### config.mk
export PLATFORM = ihp-sg13g2
export DESIGN_NAME = prbs_lfsr
export DESIGN_NICKNAME = d
export VERILOG_FILES = /design/src/rtl/prbs_pkg.sv /design/src/rtl/prbs_lfsr.sv
export SDC_FILE = /design/constraint.sdc
export NUM_CORES = 1
export LEC_CHECK = 0
export ABC_AREA = 1
export BUFFER_PORTS_ARGS = -buffer_cell sg13g2_buf_2
export CAP_MARGIN = 20
export CORE_MARGIN = 20
export CORE_UTILIZATION = 30
export DETAILED_ROUTE_END_ITERATION = 16
export GPL_ROUTABILITY_DRIVEN = 0
export SLEW_MARGIN = 15
export SYNTH_ARGS = -nofsm -noshare
export SYNTH_HDL_FRONTEND = slang
export SYNTH_SLANG_ARGS = --single-unit
### constraint.sdc
create_clock -name clk -period 2.2 [get_ports clk]
set_clock_uncertainty 0.15 [all_clocks]
set_input_delay 0.11 -clock clk [delete_from_list [all_inputs] [get_ports clk]]
set_output_delay 0.11 -clock clk [all_outputs]
set_load 0.01 [all_outputs]
### src/rtl/prbs_pkg.sv
`default_nettype none
// ============================================================================
// Module      : prbs_pkg
// Description : Shared constants for the PRBS generator/checker: run-time
//               mode encoding, per-polynomial length/tap positions, LFSR
//               seed and the checker lock-state encoding.
// Revision    : 1.0 - initial release
// ============================================================================
package prbs_pkg;

    // Physical LFSR width; shorter polynomials use only the low bits
    localparam int LFSR_W = 31;

    // Every reload (reset or polynomial change) starts from this value
    localparam logic [LFSR_W-1:0] LFSR_SEED = 31'h1;

    // Run-time polynomial selection
    localparam logic [1:0] MODE_PRBS7  = 2'd0;
    localparam logic [1:0] MODE_PRBS15 = 2'd1;
    localparam logic [1:0] MODE_PRBS23 = 2'd2;
    localparam logic [1:0] MODE_PRBS31 = 2'd3;

    // Polynomial x^LEN + x^TAP + 1: output stage is bit LEN-1, tap is TAP-1
    localparam int LEN_PRBS7  = 7;
    localparam int TAP_PRBS7  = 6;
    localparam int LEN_PRBS15 = 15;
    localparam int TAP_PRBS15 = 14;
    localparam int LEN_PRBS23 = 23;
    localparam int TAP_PRBS23 = 18;
    localparam int LEN_PRBS31 = 31;
    localparam int TAP_PRBS31 = 28;

    // Checker lock state
    typedef enum logic [0:0] {
        ST_SEARCH = 1'b0,
        ST_LOCKED = 1'b1
    } chk_state_t;

endpackage
`default_nettype wire

### src/rtl/prbs_lfsr.sv
`default_nettype none
// ============================================================================
// Module      : prbs_lfsr
// Description : 31-bit Fibonacci LFSR with run-time polynomial selection.
//               Shifts left one bit per enabled cycle. The shifted-in bit is
//               either the internal feedback (free-running) or an external
//               bit (used by the checker to self-seed from received data).
//               fb is the feedback / predicted next bit, msb the current
//               output stage of the selected polynomial.
// Revision    : 1.0 - initial release
// ============================================================================
module prbs_lfsr
    import prbs_pkg::*;
(
    input  logic       clk,
    input  logic       rst_n,
    input  logic       en,
    input  logic       load_seed,
    input  logic       use_ext,
    input  logic       ext_bit,
    input  logic [1:0] mode,
    output logic       fb,
    output logic       msb
);

    logic [LFSR_W-1:0] lfsr;
    logic              tap_bit;
    logic              shift_in;

    // Select output stage and tap for the active polynomial, form feedback
    always_comb begin
        msb     = lfsr[LEN_PRBS7-1];
        tap_bit = lfsr[TAP_PRBS7-1];
        case (mode)
            MODE_PRBS15: begin
                msb     = lfsr[LEN_PRBS15-1];
                tap_bit = lfsr[TAP_PRBS15-1];
            end
            MODE_PRBS23: begin
                msb     = lfsr[LEN_PRBS23-1];
                tap_bit = lfsr[TAP_PRBS23-1];
            end
            MODE_PRBS31: begin
                msb     = lfsr[LEN_PRBS31-1];
                tap_bit = lfsr[TAP_PRBS31-1];
            end
            default: begin
                msb     = lfsr[LEN_PRBS7-1];
                tap_bit = lfsr[TAP_PRBS7-1];
            end
        endcase
        fb       = msb ^ tap_bit;
        shift_in = use_ext ? ext_bit : fb;
    end

    // Shift register: reload on seed request, otherwise shift when enabled.
    // Bits above the active length keep shifting but are never observed.
    always_ff @(posedge clk or negedge rst_n) begin
        if (!rst_n) begin
            lfsr <= LFSR_SEED;
        end else if (load_seed) begin
            lfsr <= LFSR_SEED;
        end else if (en) begin
            lfsr <= {lfsr[LFSR_W-2:0], shift_in};
        end
    end

endmodule
`default_nettype wire

### ihp-sg13g2_excerpts/config.mk
# Excerpt of ihp-sg13g2/config.mk
# The design's config.mk overrides what is set with ?=.
export DONT_USE_CELLS += \
sg13g2_lgcp_1 \
sg13g2_sighold \
sg13g2_slgcp_1 \
sg13g2_dfrbp_2
export CORE_MARGIN ?= 17.5
export PLACE_DENSITY ?= 0.65
export MIN_ROUTING_LAYER    ?= Metal2
export MAX_ROUTING_LAYER    ?= Metal5
### ihp-sg13g2_excerpts/tech.lef
# Excerpt of ihp-sg13g2/lef/sg13g2_tech.lef
LAYER Metal1
  TYPE ROUTING ;
  DIRECTION HORIZONTAL ;
  PITCH 0.42 ;
  WIDTH 0.16 ;
END Metal1
LAYER Metal2
  TYPE ROUTING ;
  DIRECTION VERTICAL ;
  PITCH 0.48 ;
  WIDTH 0.20 ;
END Metal2
LAYER Metal3
  TYPE ROUTING ;
  DIRECTION HORIZONTAL ;
  PITCH 0.42 ;
  WIDTH 0.20 ;
END Metal3
LAYER Metal4
  TYPE ROUTING ;
  DIRECTION VERTICAL ;
  PITCH 0.48 ;
  WIDTH 0.20 ;
END Metal4
LAYER Metal5
  TYPE ROUTING ;
  DIRECTION HORIZONTAL ;
  PITCH 0.42 ;
  WIDTH 0.20 ;
END Metal5
# Excerpt of ihp-sg13g2/lef/sg13g2_stdcell.lef
SITE CoreSite
  CLASS CORE ;
  SIZE 0.48 BY 3.78 ;
END CoreSite
### ihp-sg13g2_excerpts/setRC.tcl
# Excerpt of ihp-sg13g2/setRC.tcl
# kohm/um and pF/um, for estimates until the routed wires are extracted.
set_layer_rc -layer Metal2 -resistance 2.53519E-03 -capacitance 1.69121E-04
set_layer_rc -layer Metal3 -resistance 1.54329E-03 -capacitance 1.82832E-04
set_layer_rc -layer Metal4 -resistance 6.31424E-04 -capacitance 1.66454E-04
set_layer_rc -layer Metal5 -resistance 6.84051E-04 -capacitance 8.57431E-05
set_wire_rc -signal -resistance 2.07259E-03 -capacitance 1.73072E-04
set_wire_rc -clock -resistance 2.48603E-03 -capacitance 1.44812E-04
### ihp-sg13g2_excerpts/cells.lib
/* An excerpt, not the whole library; the values are those that the flow read. It holds, for a
   selection of cell families, the type with the most total area after synthesis (run 1). It also
   covers part of the worst setup path after layout (run 1). Delay tables are given for some arcs of
   that path, cut to the rows and columns near its slews and loads. Of an arc's conditions, only
   those that set its delay on the path are kept. Everything else is left out. */
/* ihp-sg13g2/lib/sg13g2_stdcell_typ_1p20V_25C.lib */
library (sg13g2_stdcell_typ_1p20V_25C) {
  delay_model : table_lookup;
  capacitive_load_unit (1,pf);
  leakage_power_unit : "1pW";
  time_unit : "1ns";
  voltage_unit : "1V";
  input_threshold_pct_fall : 50;
  input_threshold_pct_rise : 50;
  nom_temperature : 25;
  nom_voltage : 1.2;
  output_threshold_pct_fall : 50;
  output_threshold_pct_rise : 50;
  slew_lower_threshold_pct_fall : 20;
  slew_lower_threshold_pct_rise : 20;
  slew_upper_threshold_pct_fall : 80;
  slew_upper_threshold_pct_rise : 80;
  operating_conditions (sg13g2_stdcell_typ_1p20V_25C) {
    process : 1;
    temperature : 25;
    voltage : 1.2;
  }
  lu_table_template (TIMING_DELAY_7x7ds1) {
    variable_1 : input_net_transition;
    variable_2 : total_output_net_capacitance;
  }
  cell (sg13g2_a21oi_1) {
    area : 9.072;
    pin (Y) {
      direction : "output";
      function : "!((A1*A2)+B1)";
      timing () {
        related_pin : "B1";
        timing_sense : negative_unate;
        timing_type : combinational;
        when : "(A1 * !A2)";
        cell_rise (TIMING_DELAY_7x7ds1) {
          index_1 ("0.0966, 0.174, 0.3294, 0.6408");
          index_2 ("0.001, 0.0234");
          values ( \
            "0.0714742, 0.213119", \
            "0.0880628, 0.246723", \
            "0.110441, 0.306734", \
            "0.141166, 0.397947" \
          );
        }
      }
    }
    pin (A1) {
      direction : "input";
      capacitance : 0.00301392;
      rise_capacitance : 0.00298592;
      fall_capacitance : 0.00304192;
    }
    pin (A2) {
      direction : "input";
      capacitance : 0.00304949;
      rise_capacitance : 0.00309582;
      fall_capacitance : 0.00300316;
    }
    pin (B1) {
      direction : "input";
      capacitance : 0.00287829;
      rise_capacitance : 0.0029488;
      fall_capacitance : 0.00280779;
    }
  }
  cell (sg13g2_buf_16) {
    area : 45.36;
    cell_leakage_power : 1385.39;
    pin (X) {
      direction : "output";
      function : "A";
    }
    pin (A) {
      direction : "input";
      capacitance : 0.0170499;
      rise_capacitance : 0.0173358;
      fall_capacitance : 0.016764;
    }
  }
  cell (sg13g2_buf_2) {
    area : 9.072;
    pin (X) {
      direction : "output";
      function : "A";
      timing () {
        related_pin : "A";
        timing_sense : positive_unate;
        timing_type : combinational;
        cell_fall (TIMING_DELAY_7x7ds1) {
          index_1 ("0.0186, 0.0966");
          index_2 ("0.001, 0.0468");
          values ( \
            "0.0610477, 0.122568", \
            "0.0973287, 0.160149" \
          );
        }
      }
    }
    pin (A) {
      direction : "input";
      capacitance : 0.00261926;
      rise_capacitance : 0.002663;
      fall_capacitance : 0.00257552;
    }
  }
  cell (sg13g2_dfrbpq_1) {
    area : 48.9888;
    cell_leakage_power : 510.516;
    pin (Q) {
      direction : "output";
      function : "IQ";
    }
    pin (CLK) {
      direction : "input";
      capacitance : 0.00276968;
      rise_capacitance : 0.00296935;
      fall_capacitance : 0.00253673;
    }
    pin (D) {
      direction : "input";
      capacitance : 0.00141962;
      rise_capacitance : 0.00140953;
      fall_capacitance : 0.00142972;
    }
    pin (RESET_B) {
      direction : "input";
      capacitance : 0.00508666;
      rise_capacitance : 0.00509659;
      fall_capacitance : 0.00507838;
    }
    ff (IQ,IQN) {
      clear : "RESET_B'";
      clocked_on : "CLK";
      next_state : "D";
    }
  }
  cell (sg13g2_dlygate4sd3_1) {
    area : 16.3296;
    pin (X) {
      direction : "output";
      function : "A";
      timing () {
        related_pin : "A";
        timing_sense : positive_unate;
        timing_type : combinational;
        cell_rise (TIMING_DELAY_7x7ds1) {
          index_1 ("0.0186, 0.0966");
          index_2 ("0.001, 0.0234");
          values ( \
            "0.345051, 0.422955", \
            "0.385669, 0.463611" \
          );
        }
        cell_fall (TIMING_DELAY_7x7ds1) {
          index_1 ("0.0186, 0.0966");
          index_2 ("0.001, 0.0234");
          values ( \
            "0.35893, 0.437052", \
            "0.402075, 0.480173" \
          );
        }
      }
    }
    pin (A) {
      direction : "input";
      capacitance : 0.00150175;
      rise_capacitance : 0.00148316;
      fall_capacitance : 0.00152035;
    }
  }
  cell (sg13g2_inv_1) {
    area : 5.4432;
    cell_leakage_power : 63.0032;
    pin (Y) {
      direction : "output";
      function : "!(A)";
    }
    pin (A) {
      direction : "input";
      capacitance : 0.00286745;
      rise_capacitance : 0.0029192;
      fall_capacitance : 0.00281571;
    }
  }
  cell (sg13g2_nand2_1) {
    area : 7.2576;
    cell_leakage_power : 81.2456;
    pin (Y) {
      direction : "output";
      function : "!(A*B)";
    }
    pin (A) {
      direction : "input";
      capacitance : 0.00288593;
      rise_capacitance : 0.00292764;
      fall_capacitance : 0.00284422;
    }
    pin (B) {
      direction : "input";
      capacitance : 0.00297812;
      rise_capacitance : 0.00309603;
      fall_capacitance : 0.0028602;
    }
  }
  cell (sg13g2_nand2_2) {
    area : 10.8864;
    pin (Y) {
      direction : "output";
      function : "!(A*B)";
      timing () {
        related_pin : "A";
        timing_sense : negative_unate;
        timing_type : combinational;
        cell_rise (TIMING_DELAY_7x7ds1) {
          index_1 ("0.0186, 0.0966");
          index_2 ("0.001, 0.0468, 0.078");
          values ( \
            "0.0204448, 0.0866931, 0.130066", \
            "0.0389719, 0.129352, 0.17423" \
          );
        }
      }
      timing () {
        related_pin : "B";
        timing_sense : negative_unate;
        timing_type : combinational;
        cell_fall (TIMING_DELAY_7x7ds1) {
          index_1 ("0.0186, 0.0966");
          index_2 ("0.001, 0.0468");
          values ( \
            "0.0335398, 0.133185", \
            "0.0573555, 0.170153" \
          );
        }
      }
    }
    pin (A) {
      direction : "input";
      capacitance : 0.00559162;
      rise_capacitance : 0.00568422;
      fall_capacitance : 0.00549903;
    }
    pin (B) {
      direction : "input";
      capacitance : 0.00571313;
      rise_capacitance : 0.00595231;
      fall_capacitance : 0.00547395;
    }
  }
  cell (sg13g2_nand2b_1) {
    area : 9.072;
    pin (Y) {
      direction : "output";
      function : "!(!A_N*B)";
      timing () {
        related_pin : "A_N";
        timing_sense : positive_unate;
        timing_type : combinational;
        cell_fall (TIMING_DELAY_7x7ds1) {
          index_1 ("0.0186, 0.0966");
          index_2 ("0.0234, 0.039");
          values ( \
            "0.158686, 0.222765", \
            "0.191487, 0.25572" \
          );
        }
      }
    }
    pin (A_N) {
      direction : "input";
      capacitance : 0.00224218;
      rise_capacitance : 0.0022721;
      fall_capacitance : 0.00221226;
    }
    pin (B) {
      direction : "input";
      capacitance : 0.00302537;
      rise_capacitance : 0.00314371;
      fall_capacitance : 0.00290704;
    }
  }
  cell (sg13g2_o21ai_1) {
    area : 9.072;
    cell_leakage_power : 126.64;
    pin (Y) {
      direction : "output";
      function : "!((A1+A2)*B1)";
    }
    pin (A1) {
      direction : "input";
      capacitance : 0.00337155;
      rise_capacitance : 0.00346418;
      fall_capacitance : 0.00327892;
    }
    pin (A2) {
      direction : "input";
      capacitance : 0.0033406;
      rise_capacitance : 0.00352754;
      fall_capacitance : 0.00315366;
    }
    pin (B1) {
      direction : "input";
      capacitance : 0.00320963;
      rise_capacitance : 0.00329962;
      fall_capacitance : 0.00311964;
    }
  }
}
; ---- Word-level counts from Yosys, hierarchy flattened
; Index checks and enable logic that the tools add are counted.
[word_totals]
reg_bits = 31
word_cells = 11
mem_count = 0
out_inout_bits = 2
inputBits = 8
rom_bits = 0
ram_bits = 0
latchBits = 0
[classes]
eq_ne = 3
mul = 0
magnitude_cmp = 0
bitwise_logic = 1
n_reduce_logical = 1
div_mod_pow = 0
n_shift = 0
n_mux = 5
addsub = 0
[op_table]
columns = op, count
row1 = $mux 31, 2
row2 = $pmux 1 s3, 2
row3 = $eq 2x2->1 const B, 2
row4 = $eq 2x1->1 const B, 1
row5 = $reduce_bool 2->1, 1
row6 = $mux 1, 1
row7 = $xor 1x1->1, 1

; ---- Logic depth before layout (Yosys ltp)
; Gate-level depths: netlist (run 1).
[logic_depth]
word_depth = 6
depth_mapped = 11
mapped_depth_nobuf = 10

; ---- Worst setup path after synthesis (run 1)
; OpenSTA, ideal clock, no wires.
[synth_timing]
path_type = input -> register
from = input port mode[0]
to = register lfsr[0]
required_time_ns = 1.932
arrival_time_ns = 0.594
path_slack_ns = 1.338
setup_time_ns = 0.118
cell_stages = 11
n_path_buf = 1
cell_sequence = buf_16 -> nor2_2 -> nand2_2 -> nand2_2 -> inv_2 -> nand2_2 -> nand2_2 -> nand2_2 -> nand2_2 -> nand2_2 -> nand2_2
[synth_between]
elab_chain_cells = 6
elab_cells_between_ends = 9
classes_between = eq/ne (3) / mux (5) / bitwise (1)
[synth_lines]
columns = item, line
row1 = "start, declared", prbs_lfsr.sv:21  ; input logic [1:0] mode,
row2 = $eq 2x2->1 or $eq 2x1->1 (tied branches), prbs_lfsr.sv:34  ; case (mode)
row3 = $pmux 1 s3 *, prbs_lfsr.sv:34
row4 = net msb, prbs_lfsr.sv:23  ; output logic msb
row5 = $xor 1x1->1 *, prbs_lfsr.sv:52  ; fb = msb ^ tap_bit;
row6 = net fb, prbs_lfsr.sv:22  ; output logic fb,
row7 = $mux 1 *, prbs_lfsr.sv:53  ; shift_in = use_ext ? ext_bit : fb;
row8 = $mux 31 *, prbs_lfsr.sv:63  ; end else if (en) begin
row9 = $mux 31 *, prbs_lfsr.sv:61  ; end else if (load_seed) begin
row10 = "end signal, assigned", prbs_lfsr.sv:64  ; lfsr <= {lfsr[LFSR_W-2:0], shift_in};
row11 = "end, declared", prbs_lfsr.sv:26  ; logic [LFSR_W-1:0] lfsr;
; Mark *: on every way through the listed nets, which the timed path passes. The rest lies on a longest branch. The select of a mux whose other input is x is not followed.
; A chain may end at the register's enable or synchronous reset.

; ---- Final worst setup path (run 1)
[layout_timing]
from = input port load_seed
to = register lfsr[0]
[layout_between]
elab_chain_cells = 1
elab_cells_between_ends = 2
classes_between = mux (1) / reduce/logical (1)
[layout_lines]
columns = item, line
row1 = "start, declared", prbs_lfsr.sv:18  ; input logic load_seed,
row2 = $mux 31 or $reduce_bool 2->1 (tied branches), -
; Several ways; a longest one is shown, not always the timed one.

; ---- Cells and area after synthesis (run 1), for the excerpt's cell types
[synth_cells_by_type]
columns = cell_type, count, area_um2
row1 = dfrbpq_1, 31, 1518.7
row2 = o21ai_1, 30, 272.2
row3 = nand2_1, 36, 261.3
row4 = inv_1, 33, 179.6
row5 = nand2_2, 11, 119.8
row6 = buf_16, 1, 45.4
row7 = a21oi_1, 1, 9.1
row8 = nand2b_1, 1, 9.1
row9 = other types (8), 23, 192.3
row10 = all cells, 167, 2607.3

; ---- Slew, load and delay along the final worst setup path (run 1)
; With extracted wires. A load is pins plus wire; the timer also models wire resistance, so a delay can differ from the table's value at that load.
[layout_launch]
path_type = input -> register
input_arrival_ns = 0.1100
[layout_path_arcs]
columns = cell_type, arc, edge_in_out, input_wire_delay_ns, in_slew_ns, fanout, load_cap_pF, cell_delay_ns
row1 = dlygate4sd3_1, A to X, fall to fall, 0.0000, 0.0001, 1, 0.0047, 0.3615
row2 = buf_2, A to X, fall to fall, 0.0000, 0.0415, 2, 0.0065, 0.0791
row3 = nand2b_1, A_N to Y, fall to fall, 0.0000, 0.0239, 8, 0.0337, 0.2028
row4 = a21oi_1, B1 to Y, fall to rise, 0.0001, 0.1990, 1, 0.0033, 0.1085
row5 = dlygate4sd3_1, A to X, rise to rise, 0.0000, 0.0828, 1, 0.0087, 0.4053
row6 = nand2_2, B to Y, rise to fall, 0.0001, 0.0549, 1, 0.0025, 0.0481
row7 = dlygate4sd3_1, A to X, fall to fall, 0.0000, 0.0241, 1, 0.0067, 0.3818
row8 = nand2_2, A to Y, fall to rise, 0.0001, 0.0470, 1, 0.0021, 0.0289
[layout_capture]
arrival_time_ns = 1.7265
required_time_ns = 2.1532
path_slack_ns = 0.4267

==> impl_metrics.json, run 1 <==
{
  "finalSetupViolations": 0,
  "crit_path_frequent_cell": "dlygate4sd3_1",
  "syn_area_um2": 2610,
  "antenna_left": 0,
  "start_util_pct": 32.4,
  "drive_gt1_share_pct": 16.6,
  "timing.slew.headroom_pct": 91.1,
  "period_needed_ns": 1.77,
  "yosys_warnings": 1,
  "grt-busiest-layer": "Metal2",
  "instances_no_fill": 199,
  "netlist.area_leader.share_pct": 58.2,
  "insertion_delay_ns": 0.22,
  "regMostFlops": "lfsr",
  "cts_buffers": 9,
  "synthTopCellsByArea": "dfrbpq_1 58%, o21ai_1 10%, nand2_1 10%",
  "crit_arrival_ns": 1.73,
  "max_freq_ghz": 0.564,
  "worst_slew_pin_slew_ns": 0.224,
  "fp-row-count": 23,
  "die_h_um": 133,
  "slew_viol_final": 0,
  "final_common_cell": "nand2_1",
  "taps": 0,
  "crit_type": "in -> reg",
  "endpoint_kind": "flip-flop",
  "via_per_inst": 5.27,
  "use_metal3_pct": 5.65,
  "rsz0062_at_grt": "no",
  "gr-total-overflow": 0,
  "cts_tree": "done",
  "cts_sinks": 31,
  "antenna_found_initial": 0,
  "syn_to_final_growth_pct": 12.9,
  "placed_cells": 182,
  "die_w_um": 133,
  "clk_pin_slew_worst_paths_ns": 0.04,
  "status": "finished, final reports clean",
  "final_core_util_pct": 36.6,
  "fanout_violations": 0,
  "maxCapViolations": 0,
  "path_max_fanout": 8,
  "htreeDepth": 3,
  "power_density_nw_per_um2": 369,
  "yosysSeqAreaShare_pct": 58.2,
  "postCtsSetupBuffers": 0,
  "yosysTopAreaCell": "dfrbpq_1",
  "ys_ff_latch": 31,
  "wl_per_cell_um": 18.8,
  "largest_reg_flops": 31,
  "num_io_pins": 10,
  "vias": 1049,
  "drtIter0Drc": 49,
  "slowest_delay_ns": 0.41,
  "grt_usage_pct": 3.32,
  "grt_pass1_vias": 1097,
  "fill_cells": 536,
  "grt_pass1_wl_mm": 6.20,
  "min_path_type": "reg -> reg",
  "power.leakage_nw": 330,
  "path_cells": "dlygate4sd3_1 -> buf_2 -> nand2b_1 -> a21oi_1 -> dlygate4sd3_1 -> nand2_2 -> dlygate4sd3_1 -> nand2_2",
  "post-route-period-util_pct": 80.6,
  "coreArea_um2": 8050,
  "drc": 0,
  "hpwl_mm": 2.67,
  "clockBufferDepth": 2,
  "ys_types": 16,
  "use_metal4_pct": 0,
  "hold_viol": 0,
  "nets": 208,
  "num_antenna_cells": 0,
  "startpoint_type": "input port",
  "drtPass1Iterations": 4,
  "top_regs": "lfsr x31",
  "cts_root_buf": "buf_4",
  "port_buffers": 9,
  "tns_ns": 0,
  "die-area_um2": 17700,
  "synth.avg_cell_area_um2": 15.6,
  "wirelength_mm": 3.74,
  "slowest_stage": "dlygate4sd3_1",
  "synth_nets": 175,
  "critPathRequiredTime_ns": 2.15,
  "grtUsagemetal2_pct": 7.89,
  "syn_inst": 167,
  "mostFrequentLayoutCells": "36 x nand2_1, 34 x inv_1, 31 x dfrbpq_1",
  "irDropWorstVdd_v": 0.00202,
  "grt_max_degree": 9
}
[critical path, delay by kind of cell]
family | cells | cell delay, ns
AOI/OAI and AO/OA | 1 | 0.11
buffers and inverters | 4 | 1.23
and+or+nand+nor | 3 | 0.28
[Yosys cell counts]
library cell,number
nand2_2,11
inv_2,1
nand2b_1,1
inv_1,33
nor2b_1,1
buf_1,6
dfrbpq_1,31
o21ai_1,30
nor2_1,5
nand2_1,36
buf_16,1
nand3_1,6
a21oi_1,1
nor3_1,1
inv_4,1
nor2_2,2
[final cells by class]
class	count	area [um2]	area share, %
Clock inverter	1	5.44	0.185
Inverter	35	198	6.72
Sequential cell	31	1520	51.6
Clock buffer	9	131	4.44
Timing Repair Buffer	29	290	9.86
Multi-Input combinational cell	94	802	27.2
[power breakdown]
part,internal (mW),switching (mW)
clock,0.150,0.127
combinational,0.0163,0.0248
sequential,0.766,0.00138
total,0.933,0.154
[final timing paths]
check,from,to,slack (ns),cells after the start
hold reg to reg,lfsr[0],lfsr[1],0.13,1
setup / recovery,load_seed,lfsr[0],0.43,8
min in group asynchronous,rst_n,lfsr[4],0.31,2
max in group asynchronous,rst_n,lfsr[26],1.08,4
setup reg to reg,lfsr[5],lfsr[0],0.88,10
hold / removal,lfsr[0],lfsr[1],0.13,1
[per-stage QoR]
step	cell area [um2]	setup WS (ns)	hold slack, ns	total power [mW]
floorplan	2610	1.34	0.0570	0.795
global placement	2690	0.963	0.120	0.810
detailed placement	2690	0.931	0.133	0.810
CTS	2940	0.458	0.129	1.09
global route	2940	0.398	0.136	1.12
finish	2940	0.427	0.127	1.09
[timing repair]
item | CTS | global route
hold endpoints to repair | 7 | 0
hold buffers | 7 | 0
resized for setup | 0 | 0
[cells by family after synthesis]
kind of cell / Yosys count / synth area share [%]
AOI/OAI and AO/OA: 31 / 10.8
buffers and inverters: 42 / 11.0
DFF: 31 / 58.2
and+or+nand+nor: 63 / 20.0
[metal layers]
layer	vias to the layer above	wire length, um
Metal1	597	-
Metal3	6	1760
Metal4	0	30
Metal5	-	0
Metal2	446	1950
Power figures use the tool's default switching activity.
==> run 2, diff against run 1 <==
ABC_AREA = 0   (was 1)
clock period = 1.5 ns   (was 2.2 ns; I/O delays follow)
==> impl_metrics.json, run 2 <==
{
  "r2r_slack_ns": 0.20,
  "top_regs": "lfsr x31",
  "total_power_mw": 1.61,
  "drtIter0Drc": 64,
  "worst_slack_ns": 0.0787,
  "syn_inst": 141,
  "endpoint_kind": "flip-flop",
  "instances_no_fill": 173,
  "irDropWorstVdd_v": 0.0102,
  "startpoint_type": "input port",
  "hpwl_mm": 2.58,
  "postCtsSetupBuffers": 0,
  "gr-total-overflow": 0,
  "rsz0062_at_grt": "no",
  "cts_buffers": 9,
  "htreeDepth": 3,
  "place_ws_ns": 0.512,
  "wirelength_mm": 3.55,
  "synth_flop_cell": "dfrbpq_1",
  "ys_ff_latch": 31,
  "num_io_pins": 10,
  "multi_input_area_um2": 913,
  "slew_viol_final": 0,
  "fanout_violations": 0,
  "maxCapViolations": 0,
  "cts_sinks": 31,
  "netlist.area_leader.share_pct": 60.4,
  "period_needed_ns": 1.42,
  "taps": 0,
  "largest_reg_flops": 31,
  "hold_depth": 2,
  "via_per_inst": 5.86,
  "cts_root_buf": "buf_4",
  "reg2reg_to": "lfsr[0]",
  "min_path_type": "reg -> reg",
  "min-delay-start": "lfsr[20]",
  "drc": 0,
  "synthTopCellsByArea": "dfrbpq_1 60%, nand2b_1 12%, a21oi_1 11%",
  "coreArea_um2": 7930,
  "worst_hold_path.endpoint": "lfsr[21]",
  "insertion_delay_ns": 0.21,
  "max_freq_ghz": 0.704,
  "crit_type": "in -> reg",
  "tns_ns": 0,
  "antenna_left": 0,
  "die_w_um": 132,
  "synthTopCellsByCount": "32 x nand2b_1, 31 x dfrbpq_1, 30 x a21oi_1, 30 x nand2_1, 9 x buf_1",
  "synth_nets": 149,
  "power_density_nw_per_um2": 561,
  "die_h_um": 132,
  "nets": 182,
  "holdWs_ns": 0.142,
  "syn_area_um2": 2510,
  "grt_pass1_wl_mm": 5.99,
  "clockBufferDepth": 2,
  "num_antenna_cells": 0,
  "power.leakage_nw": 326,
  "wl_per_cell_um": 20.5,
  "vias": 1013,
  "grt_usage_pct": 3.19,
  "antenna_found_initial": 0,
  "yosysSeqAreaShare_pct": 60.4,
  "synth.avg_cell_area_um2": 17.8,
  "timing.slew.headroom_pct": 91.4,
  "cts_tree": "done",
  "fill_cells": 509,
  "placed_cells": 158,
  "crit_arrival_ns": 1.37,
  "area.sequential_um2": 1520,
  "syn_to_final_growth_pct": 14.2,
  "r2r_start": "lfsr[22]",
  "worst_slew_pin_slew_ns": 0.215,
  "die-area_um2": 17300,
  "drtPass1Iterations": 4,
  "regMostFlops": "lfsr",
  "post-route-period-util_pct": 94.8,
  "grt_pass1_vias": 1068,
  "fp-row-count": 23,
  "mostFrequentLayoutCells": "32 x nand2b_1, 31 x dfrbpq_1, 30 x nand2_1, 30 x a21oi_1, 17 x buf_1",
  "drive_gt1_share_pct": 11.6,
  "cp-startpoint": "en",
  "yosysMostFrequentCell": "nand2b_1",
  "ys_types": 12,
  "grt_max_degree": 9,
  "final_common_cell": "nand2b_1",
  "hold_viol": 0,
  "finalSetupViolations": 0,
  "port_buffers": 9,
  "critPathRequiredTime_ns": 1.45,
  "status": "finished, final reports clean",
  "clk_pin_slew_worst_paths_ns": 0.04,
  "r2r_cells": 4,
  "path_max_fanout": 8,
  "yosys_warnings": 1,
  "start_util_pct": 31.7,
  "yosysTopAreaCell": "dfrbpq_1"
}
==> run 2: changes by cell type after synthesis, moves of 3 or more <==
cell      before  now
inv_1         33    0
buf_1          6    9
nand2_1       36   30
nor2_1         5    1
o21ai_1       30    1
nand2b_1       1   32
nand3_1        6    0
nand2_2       11    0
a21oi_1        1   30
==> run 2: critical path, stage by stage <==
cell and delay, ns:
dlygate4sd3_1 0.36, buf_2 0.11, buf_2 0.11, buf_2 0.11, nand2b_1 0.09, a21o_1 0.11, o21ai_1 0.04, dlygate4sd3_1 0.38
==> run 2: repair_timing <==
| action | in CTS | in global routing |
|---|---|---|
| resized for setup | 0 | 2 |
| hold endpoints to repair | 10 | 0 |
| setup endpoints to repair | 0 | 1 |
| hold buffers | 5 | 0 |
==> run 2: cell type report <==
| class | count | area share (%) |
|---|---|---|
| clock buffers | 9 | 4.55 |
| flip-flops and latches | 31 | 52.9 |
| clock inverters | 1 | 0.190 |
| repair buffers | 33 | 10.6 |
| multi-input cells | 99 | 31.8 |
==> run 2: metrics by stage <==
step,instance area (um2),util [%]
2_1_floorplan,2510,-
5_1_grt,2870,36.2
3_3_place_gp,2650,33.4
6_report,2870,36.2
3_5_place_dp,2650,33.4
4_1_cts,2870,36.2
==> run 2: cell families after synthesis <==
group	count (synthesis)	share of synthesized area, %
AO/OA/AOI/OAI	32	11.7
multiplexers	2	3.03
XOR/XNOR	1	0.577
AND/OR/NAND/NOR	64	21.0
buffers and inverters	11	3.32
flip-flops	31	60.4
==> run 2: routing by layer <==
layer   track usage (%)  vias to the layer above  routed length [um]
Metal2             7.81                      455                1900
Metal4                0                        0                  39
Metal1                -                      554                   -
Metal3             5.26                        4                1620
Metal5                0                        -                   0
==> run 2: report_power, final <==
part	internal [mW]	switching (mW)
sequential	1.12	0.00172
combinational	0.0419	0.0372
clock	0.221	0.185
total	1.39	0.224
==> run 2: worst max-delay path by stage <==
stage | end | cells after the start
6_report | lfsr[0] | 8
5_1_grt | lfsr[0] | 8
4_1_cts | lfsr[0] | 8
3_5_place_dp | lfsr[0] | 6
3_3_place_gp | lfsr[0] | 6
2_1_floorplan | lfsr[0] | 3
==> run 3, diff against run 2 <==
clock period = 1.53 ns   (was 1.5 ns; I/O delays follow)
==> impl_metrics.json, run 3 (synthesis results as in run 2) <==
{
  "gr-total-overflow": 0,
  "drtIter0Drc": 21,
  "largest_reg_flops": 31,
  "insertion_delay_ns": 0.22,
  "crit_type": "in -> reg",
  "vias": 990,
  "cts_sinks": 31,
  "timing.slew.headroom_pct": 90.5,
  "irDropWorstVdd_v": 0.00445,
  "num_io_pins": 10,
  "grt_usage_pct": 3.25,
  "max_freq_ghz": 0.838,
  "p_int_mw": 1.36,
  "worst_slew_pin_slew_ns": 0.238,
  "hpwl_mm": 2.74,
  "tns_ns": 0,
  "die_h_um": 132,
  "finalSetupViolations": 0,
  "final_common_cell": "nand2b_1",
  "grt_max_degree": 9,
  "regMostFlops": "lfsr",
  "drc": 0,
  "p_clk_share_pct": 25.2,
  "power_switching_share_pct": 13.8,
  "cts_root_buf": "buf_4",
  "critPathRequiredTime_ns": 1.47,
  "num_antenna_cells": 0,
  "clockBufferDepth": 2,
  "power.share.sequential_pct": 70.1,
  "mostFrequentLayoutCells": "32 x nand2b_1, 31 x dfrbpq_1, 30 x nand2_1, 30 x a21oi_1, 20 x buf_1",
  "wl_per_cell_um": 21.1,
  "clk_pin_slew_worst_paths_ns": 0.04,
  "path_cells": "dlygate4sd3_1 -> buf_2 -> buf_1 -> buf_1 -> buf_1 -> nand2b_1 -> a21oi_1",
  "cts_buffers": 9,
  "power_density_nw_per_um2": 551,
  "startpoint_type": "input port",
  "nets": 182,
  "die-area_um2": 17300,
  "total_power_mw": 1.57,
  "holdWs_ns": 0.00783,
  "fp-row-count": 23,
  "maxCapViolations": 0,
  "top_regs": "lfsr x31",
  "syn_to_final_growth_pct": 13.7,
  "drtPass1Iterations": 3,
  "slowest_delay_ns": 0.34,
  "min_path_type": "in -> reg",
  "wirelength_mm": 3.64,
  "drive_gt1_share_pct": 10.4,
  "crit_path_frequent_cell": "buf_1",
  "power.leakage_nw": 328,
  "fanout_violations": 0,
  "post-route-period-util_pct": 78.0,
  "grt_pass1_vias": 1016,
  "start_util_pct": 31.7,
  "path_max_fanout": 8,
  "rsz0062_at_grt": "no",
  "status": "finished, final reports clean",
  "die_w_um": 132,
  "endpoint_kind": "flip-flop",
  "p_comb_share_pct": 4.8,
  "path_buf_inv": 5,
  "htreeDepth": 3,
  "antenna_found_initial": 0,
  "hold_viol": 0,
  "port_buffers": 9,
  "switchingPower_mw": 0.218,
  "coreArea_um2": 7930,
  "postCtsSetupBuffers": 0,
  "via_per_inst": 5.72,
  "grt_pass1_wl_mm": 6.00,
  "slowest_stage": "dlygate4sd3_1",
  "antenna_left": 0,
  "crit_family": "buffers and inverters",
  "taps": 0,
  "slew_viol_final": 0,
  "cts_tree": "done",
  "crit_arrival_ns": 1.14,
  "period_needed_ns": 1.19
}
[run 3: worst register-to-register path: cells and delay by family, from the launching register on]
family         cells  stage delay, ns
multiplexers       1            0.21
flip-flops         1            0.19
XOR/XNOR           1            0.13
AO/OA/AOI/OAI      1            0.11
[run 3: final cells by class]
| cell class | count | area [um2] |
|---|---|---|
| fillers | 502 | 5070 |
| clock buffers | 9 | 131 |
| flip-flops and latches | 31 | 1520 |
| clock inverters | 1 | 5.44 |
| multi-input cells | 99 | 913 |
| repair buffers | 33 | 292 |
[run 3: metrics by stage]
| step | cells | cell area, um2 | setup slack [ns] | util (%) |
|---|---|---|---|---|
| after global placement | 158 | 2650 | 0.551 | 33.4 |
| after global routing | 173 | 2860 | 0.248 | 36.1 |
| after floorplan | 141 | 2510 | 0.614 | - |
| after detailed placement | 159 | 2660 | 0.487 | 33.5 |
| final | 173 | 2860 | 0.337 | 36.1 |
| after CTS | 173 | 2860 | 0.342 | 36.1 |
[run 3: what timing repair did]
item	in CTS	in global routing
hold endpoints to repair	11	0
hold buffers	4	0
endpoints found under the setup margin	0	0
gates resized for setup	0	0
[run 3: power by group through the flow]
stage	Combinational, mW	Clock [mW]	Sequential (mW)
floorplan	0.0409	0	1.12
global placement	0.0684	0	1.11
detailed placement	0.0697	0	1.11
CTS	0.0763	0.408	1.10
global route	0.0826	0.439	1.10
finish	0.0755	0.396	1.10
[run 3: path summary, 6_finish.rpt]
| kind | from | to | depth (start not counted) | slack, ns |
|---|---|---|---|---|
| worst min register to register | lfsr[1] | lfsr[2] | 2 | 0.14 |
| max in group asynchronous | rst_n | lfsr[15] | 3 | 0.63 |
| worst min-delay path | ext_bit | lfsr[0] | 4 | 0.008 |
| min in group asynchronous | rst_n | lfsr[23] | 2 | 0.29 |
| worst max-delay path | en | lfsr[26] | 7 | 0.34 |
| worst max register to register | lfsr[22] | lfsr[0] | 3 | 0.60 |
[run 3: layer usage]
| layer | GRT usage (%) | wire [um] |
|---|---|---|
| Metal2 | 7.78 | 1960 |
| Metal3 | 5.48 | 1660 |
| Metal4 | 0 | 18 |
| Metal5 | 0 | 0 |
